$ cat src/rtl/ttl_mux_scanner.sv
// ttl_mux_scanner: registered CHANNELS x WIDTH:1 mux with direct select or an internal dwell-timed scan sequencer.
// Optional complementary outputs w_n (74x151 style) are enabled by defining TTL_MUX_SCANNER_WN_EN.
module ttl_mux_scanner #(
  parameter int WIDTH    = 4,
  parameter int CHANNELS = 2,
  parameter int DWELL    = 1,
  localparam int SEL_WIDTH = $clog2(WIDTH)
) (
  input  logic                      clk,
  input  logic                      rst_n,
  input  logic [SEL_WIDTH-1:0]      sel,
  input  logic                      scan,
  input  logic [CHANNELS*WIDTH-1:0] c,
  input  logic [CHANNELS-1:0]       g_n,
  output logic [CHANNELS-1:0]       y,
  output logic [SEL_WIDTH-1:0]      sel_q,
  output logic                      wrap
`ifdef TTL_MUX_SCANNER_WN_EN
  ,
  output logic [CHANNELS-1:0]       w_n
`endif
);
  localparam int DW = (DWELL > 1) ? $clog2(DWELL) : 1;
  typedef enum logic {DIRECT, SCANNING} state_t;
  state_t               state;
  logic [SEL_WIDTH-1:0] pos;
  logic [DW-1:0]        dwell;
  logic [SEL_WIDTH-1:0] s;
  logic [CHANNELS-1:0]  y_d;
  logic                 pos_last;
  logic                 dwell_last;
  assign s          = (state == SCANNING) ? pos : sel;
  assign pos_last   = pos == SEL_WIDTH'(WIDTH - 1);
  assign dwell_last = dwell == DW'(DWELL - 1);
  // An out-of-range select shifts the one-hot mask off the end, so it reads as 0.
  for (genvar k = 0; k < CHANNELS; k++) begin : g_ch
    assign y_d[k] = ~g_n[k] & |(c[k*WIDTH +: WIDTH] & (WIDTH'(1) << s));
  end
  // Sample the mux and advance the direct/scan sequencer on every edge.
  always_ff @(posedge clk or negedge rst_n) begin
    if (!rst_n) begin
      state <= DIRECT;
      pos   <= '0;
      dwell <= '0;
      y     <= '0;
      sel_q <= '0;
      wrap  <= 1'b0;
    end else begin
      y     <= y_d;
      sel_q <= s;
      wrap  <= 1'b0;
      if (state == DIRECT) begin
        if (scan) begin
          state <= SCANNING;
          pos   <= '0;
          dwell <= '0;
        end
      end else if (!scan) begin
        state <= DIRECT;
        pos   <= '0;
        dwell <= '0;
      end else if (dwell_last) begin
        dwell <= '0;
        pos   <= pos_last ? '0 : pos + 1'b1;
        wrap  <= pos_last;
      end else begin
        dwell <= dwell + 1'b1;
      end
    end
  end
`ifdef TTL_MUX_SCANNER_WN_EN
  assign w_n = ~y;
`endif
endmodule

$ cat config.mk
export PLATFORM = asap7
export DESIGN_NAME = ttl_mux_scanner
export DESIGN_NICKNAME = d
export VERILOG_FILES = /design/src/rtl/ttl_mux_scanner.sv
export SDC_FILE = /design/constraint.sdc
export NUM_CORES = 1
export LEC_CHECK = 0
export ABC_AREA = 1
export BUFFER_PORTS_ARGS = -buffer_cell BUFx2_ASAP7_75t_R
export CORE_UTILIZATION = 45
export CORNER = TC
export CTS_BUF_LIST = BUFx4_ASAP7_75t_R
export CTS_CLUSTER_DIAMETER = 10
export CTS_CLUSTER_SIZE = 12
export DETAILED_ROUTE_END_ITERATION = 12
export PLACE_DENSITY = 0.72
export SYNTH_ARGS = -nofsm -noshare
export SYNTH_HDL_FRONTEND = slang
export SYNTH_SLANG_ARGS = --single-unit
$ cat constraint.sdc
# times in ps, capacitances in fF
create_clock -name clk -period 377 [get_ports clk]
set_input_delay 56.55 -clock clk [delete_from_list [all_inputs] [get_ports clk]]
set_output_delay 56.55 -clock clk [all_outputs]
set_load 1 [all_outputs]
==> results.py, run 1 <==
metrics = {
    "timing": {
        "post-route-min-period_ps": 252,
        "slew_violations": 0,
        "post-route-worst-setup-slack_ps": 125,
        "fmax_mhz": 3970,
        "finClkSkew_ps": 1.28,
        "rsz0062_at_grt": "false",
        "finalHoldViolCount": 0,
        "worstMarginPinSlew_ps": 112,
        "setup_tns_ps": 0,
        "post-route-period-util": 0.668,
        "hold_slack_ps": 7.34,
        "relSlewSlack": 0.651,
        "finalSetupViolCount": 0,
    },
    "floorplan": {
        "fp.dieW_um": 6.20,
        "start_util": 0.471,
        "die_y_um": 6.20,
        "num_rows": 15,
        "die-area_um2": 38.4,
        "fp.coreArea_um2": 16.8,
        "io_pins": 20,
    },
    "worst_setup_path": {
        "critPathKind": "flop to flop",
        "cp_top_family": "flip-flops",
        "worst-path-buf-inv": 0,
        "critPathMaxStageDelay_ps": 102,
        "slowest_stage": "DFFASRHQNx1",
        "crit_required_ps": 404,
        "cp-end-kind": "flop",
        "cp_max_fo": 11,
        "cp-start-kind": "flop",
        "crit_arrival_ps": 279,
        "crit_chain": "NAND2x1 -> OAI21x1 -> NOR3x1 -> NOR2x1 -> AOI21x1",
    },
    "layout": {
        "fillers": 103,
        "final_util": 0.610,
        "layout_common_cells": "19 x BUFx2, 14 x INVx1, 11 x NOR2x1, 8 x DFFASRHQNx1, 8 x TIEHIx1",
        "num-nets-final": 103,
        "diodes": 0,
        "layout-drive-gt1-share": 0.337,
        "final_common_cell": "BUFx2",
        "area_growth_pct": 29.6,
    },
    "clock_tree": {
        "cts_hold_buffers": 0,
        "clockBufferDepth": 2,
        "cts_setup_buffers": 0,
        "cts_tree": "done",
        "cts_sinks": 8,
        "cts_buffers": 3,
        "clk_latency_ps": 45,
        "cts_root_buf": "BUFx4",
        "clk_pin_slew_ps": 12,
        "post_cts_resized": 0,
        "cts-htree-levels": 1,
    },
    "run_status": {
        "status": "completed",
    },
    "yosys": {
        "synth_top_area_cell": "DFFASRHQNx1",
        "synth_top_area_share": 0.382,
        "yosysWarnings": 1,
        "syn_area_um2": 7.93,
        "avgSynthCellArea_um2": 0.132,
        "yosysSeqAreaShare": 0.382,
        "synth_area_leaders": "DFFASRHQNx1 38%, NOR2x1 12%, NOR3x1 12%, INVx1 7.7%, NAND2x2 3.7%",
        "ys_types": 17,
        "synth-seq-cells": 8,
        "syn-instance-count": 60,
    },
    "grt": {
        "grt_pass1_vias": 508,
        "track_usage": 0.0422,
        "grt_pass1_wl_um": 192,
        "overflow": 0,
        "grt_max_degree": 12,
    },
    "power": {
        "leakagePower_uw": 0.00617,
        "peakVddDrop_mv": 2.09,
        "p_total_uw": 59.0,
        "cellPowerDensity_nw_per_um2": 5740,
    },
    "detailed_routing": {
        "drtPass1Iterations": 1,
        "drc": 0,
        "vias_per_cell": 4.23,
        "drt_iter0_drc": 0,
        "wire_per_inst_um": 0.940,
        "routed_wl_um": 109,
        "ant_nets": 0,
        "vias": 491,
    },
    "placed_design": {
        "post-place-ws_ps": 123,
        "gp_congestion": 0.481,
        "post-dp-hpwl_um": 102,
        "portBuffers": 19,
    },
    "worst_hold_path": {
        "hold_class": "primary input to async pin",
    },
    "job": {
        "maxCapViolCount": 0,
    },
}
-- cell type report --
type / instances / area [µm²] / share of cell area
multi-input combinational: 32 / 3.54 / 0.345
sequential: 8 / 3.03 / 0.295
timing repair buffer: 19 / 1.39 / 0.135
tap: 30 / 0.875 / 0.0851
inverter: 16 / 0.787 / 0.0766
tie: 8 / 0.350 / 0.0340
clock buffer: 3 / 0.306 / 0.0298
-- flip-flops by register name (all words and copies together), names as in the netlist --
name / count
y: 2
pos: 2
wrap: 1
state: 1
sel_q: 2
-- stage by stage --
step	instances	cell area [µm²]
floorplan	67	8.24
global placement	113	9.97
detailed placement	113	9.97
CTS	116	10.3
global route	116	10.3
finish	116	10.3
-- power by group --
group	switching [µW]	total [µW]	internal, µW
logic	8.62	15.6	6.93
registers	1.90	21.5	19.6
clock network	7.68	21.9	14.2
-- cells in the mapped netlist --
cell type / instances
AND2x2: 2
BUFx6f: 1
NAND2x2: 2
AO21x1: 2
NOR3x1: 6
TIEHIx1: 1
XOR2x2: 1
OAI21x1: 2
NAND2x1: 1
AND3x1: 3
DFFASRHQNx1: 8
INVx1: 14
AOI21x1: 2
BUFx12f: 1
BUFx4f: 1
INVx4: 2
NOR2x1: 11
-- worst reg2reg max path, stage delays in order (launching register included) --
cell and delay, ps:
DFFASRHQNx1 102, NAND2x1 37, OAI21x1 40, NOR3x1 24
NOR2x1 17, AOI21x1 14
-- path summary, 6_finish.rpt --
kind / start / end / slack (ps) / cells after the start
worst max-delay path: state / y[0] / 125 / 5
worst min-delay path: rst_n / state / 7 / 1
worst max register to register: state / y[0] / 125 / 5
worst min register to register: pos[1] / sel_q[1] / 88 / 1
max in group asynchronous: rst_n / y[1] / 358 / 1
min in group clk: scan / state / 14 / 1
-- cell families after synthesis --
logic type,count (synthesis),share of synthesized area
DFF,8,0.382
other,1,0.00551
buffers and inverters,19,0.165
and+or+nand+nor,25,0.346
xor gates and xnor gates,1,0.0202
AOI/OAI and AO/OA,6,0.0809
-- per-layer routing --
layer | routed length (µm) | track usage
M2 | 33 | 0.0727
M7 | 0 | 0
M6 | 0 | 0
M3 | 53 | 0.0812
M4 | 12 | 0.0222
M5 | 10 | 0.0336
(Power assumes the default switching activity.)
==> inputs of run 2 (changes only) <==
Settings changed: PLACE_DENSITY 0.72 to 0.75.
Clock period 377 ps to 210 ps, I/O delays scaled along.
==> results.py, run 2 (synthesis gave the netlist of run 1 again) <==
metrics = {
    "run_status": {
        "status": "complete, but fails checks",
        "violations": "negative setup slack",
    },
    "power": {
        "p_int_uw": 77.0,
        "leakagePower_uw": 0.00729,
        "peakVddDrop_mv": 3.65,
        "seq_power_share": 0.326,
        "combPwrFrac": 0.313,
        "cellPowerDensity_nw_per_um2": 10000,
        "clockPowerShare": 0.361,
        "p_switching_uw": 35.5,
        "p_total_uw": 112,
        "p_sw_frac": 0.316,
    },
    "timing": {
        "worstMarginPinSlew_ps": 83.4,
        "finalSetupViolCount": 2,
        "rsz0062_at_grt": "true",
        "relSlewSlack": 0.740,
        "finClkSkew_ps": 1.09,
        "post-route-worst-setup-slack_ps": -3.46,
        "hold_slack_ps": 5.68,
        "post-route-period-util": 1.02,
        "post-route-min-period_ps": 213,
        "finalHoldViolCount": 0,
        "fmax_mhz": 4680,
        "slew_violations": 0,
    },
    "floorplan": {
        "fp.dieW_um": 6.20,
        "fp.coreArea_um2": 16.8,
        "die_y_um": 6.20,
        "die-area_um2": 38.4,
        "start_util": 0.471,
        "io_pins": 20,
        "num_rows": 15,
    },
    "worst_setup_path": {
        "cp-end-kind": "flop",
        "cp-start-kind": "flop",
        "cp_max_fo": 7,
        "crit_arrival_ps": 243,
        "worst-r2r-setup-slack_ps": -3,
        "critPathKind": "flop to flop",
        "crit_required_ps": 239,
        "r2r_end": "y[1]",
        "r2r_cells": 6,
        "endpoint": "y[1]",
        "critPathMaxStageDelay_ps": 63,
        "cp_common_cell": "NOR2x1",
        "crit_chain": "BUFx6f -> OAI21x1 -> NAND2x2 -> NOR2x1 -> NOR2x1 -> AOI21x1",
        "r2r-start": "state",
        "slowest_stage": "DFFASRHQNx1",
        "crit_path_start": "state",
    },
    "layout": {
        "layout-drive-gt1-share": 0.417,
        "diodes": 0,
        "multiInputGateArea_um2": 3.60,
        "register_area_um2": 3.03,
        "reg.largest.list": "pos: 2 flops, sel_q: 2 flops, y: 2 flops",
        "layout_common_cells": "24 x BUFx2, 14 x INVx1, 11 x NOR2x1, 8 x DFFASRHQNx1, 8 x TIEHIx1",
        "final_common_cell": "BUFx2",
        "area_growth_pct": 41.2,
        "num-nets-final": 113,
        "fillers": 103,
        "finalNonFillerCells": 126,
        "final_area_um2": 11.2,
    },
    "grt": {
        "overflow": 0,
        "grt_pass1_vias": 596,
        "track_usage": 0.0474,
        "grt_max_degree": 9,
        "grt_pass1_wl_um": 212,
    },
    "clock_tree": {
        "clk_pin_slew_ps": 13,
        "clockBufferDepth": 2,
        "clk_latency_ps": 46,
        "cts_tree": "done",
        "cts_root_buf": "BUFx4",
        "cts_sinks": 8,
        "cts-htree-levels": 1,
        "cts_buffers": 3,
    },
    "job": {
        "maxCapViolCount": 0,
    },
    "placed_design": {
        "gp_congestion": 0.481,
        "post-place-ws_ps": -7.29,
        "placed_area_um2": 10.4,
        "dp.cells": 117,
        "portBuffers": 19,
        "post-dp-hpwl_um": 103,
    },
    "detailed_routing": {
        "routed_wl_um": 122,
        "wire_per_inst_um": 0.968,
        "vias_per_cell": 4.29,
        "drt_iter0_drc": 3,
        "drc": 0,
        "ant_nets": 0,
        "vias": 540,
        "drtPass1Iterations": 2,
    },
    "worst_hold_path": {
        "holdCritStartpoint": "scan",
        "hold_class": "primary input to flop",
    },
}
==> run 2: changes by cell type in the layout (fill, tap and decap cells not counted) <==
cell / delta
BUFx2: +5
BUFx3: +4
BUFx6f: +1
NAND2x1: -1
NAND2x2: +1
==> run 2: layout make-up <==
class                           instances  area share
Clock buffer                            3      0.0273
Inverter                               16      0.0703
Multi-Input combinational cell         32       0.322
Sequential cell                         8       0.271
Tap cell                               30      0.0781
Tie cell                                8      0.0313
Timing Repair Buffer                   29       0.201
==> run 2: worst min-delay path by stage <==
| stage | slack (ps) | cells past startpoint | end |
|---|---|---|---|
| global route | 5 | 2 | state |
| floorplan | 10 | 0 | pos[0] |
| global placement | 32 | 1 | wrap |
| CTS | 6 | 2 | state |
| detailed placement | 32 | 1 | pos[0] |
| finish | 6 | 2 | state |
==> run 2: layer usage <==
| metal | global-route usage | wire length [µm] |
|---|---|---|
| M2 | 0.0840 | 43 |
| M3 | 0.0928 | 59 |
| M4 | 0.0222 | 10 |
| M5 | 0.0360 | 9 |
| M6 | 0 | 0 |
| M7 | 0 | 0 |
==> run 2: repair_timing <==
item,4_1_cts,5_1_grt
setup buffers,1,0
pin swaps,4,3
hold endpoints to repair,11,0
hold buffers,5,0
gates resized for setup,1,0
setup endpoints to repair,2,2
==> run 2: per-stage QoR <==
stage | TNS, ps | utilization
final | -6.06 | 0.665
after global routing | -18.9 | 0.665
after CTS | -5.63 | 0.665
after detailed placement | -13.9 | 0.616
after global placement | -7.11 | 0.616
after floorplan | 0 | -
==> run 2: power by group through the flow <==
stage          clock network (µW)  registers, µW  logic [µW]
3_5_place_dp                    0           37.3        32.8
3_3_place_gp                    0           37.3        32.4
6_report                     40.6           36.7        35.2
4_1_cts                      40.4           36.7        35.4
5_1_grt                      42.8           36.8        37.0
2_1_floorplan                   0           38.2        23.2
==> run 2: worst max-delay path: cells and delay by family, from the launching register on <==
family                 cells  cell delay (ps)
DFF                        1               63
AOI/OAI and AO/OA          2               56
and+or+nand+nor            3               47
buffers and inverters      1               29
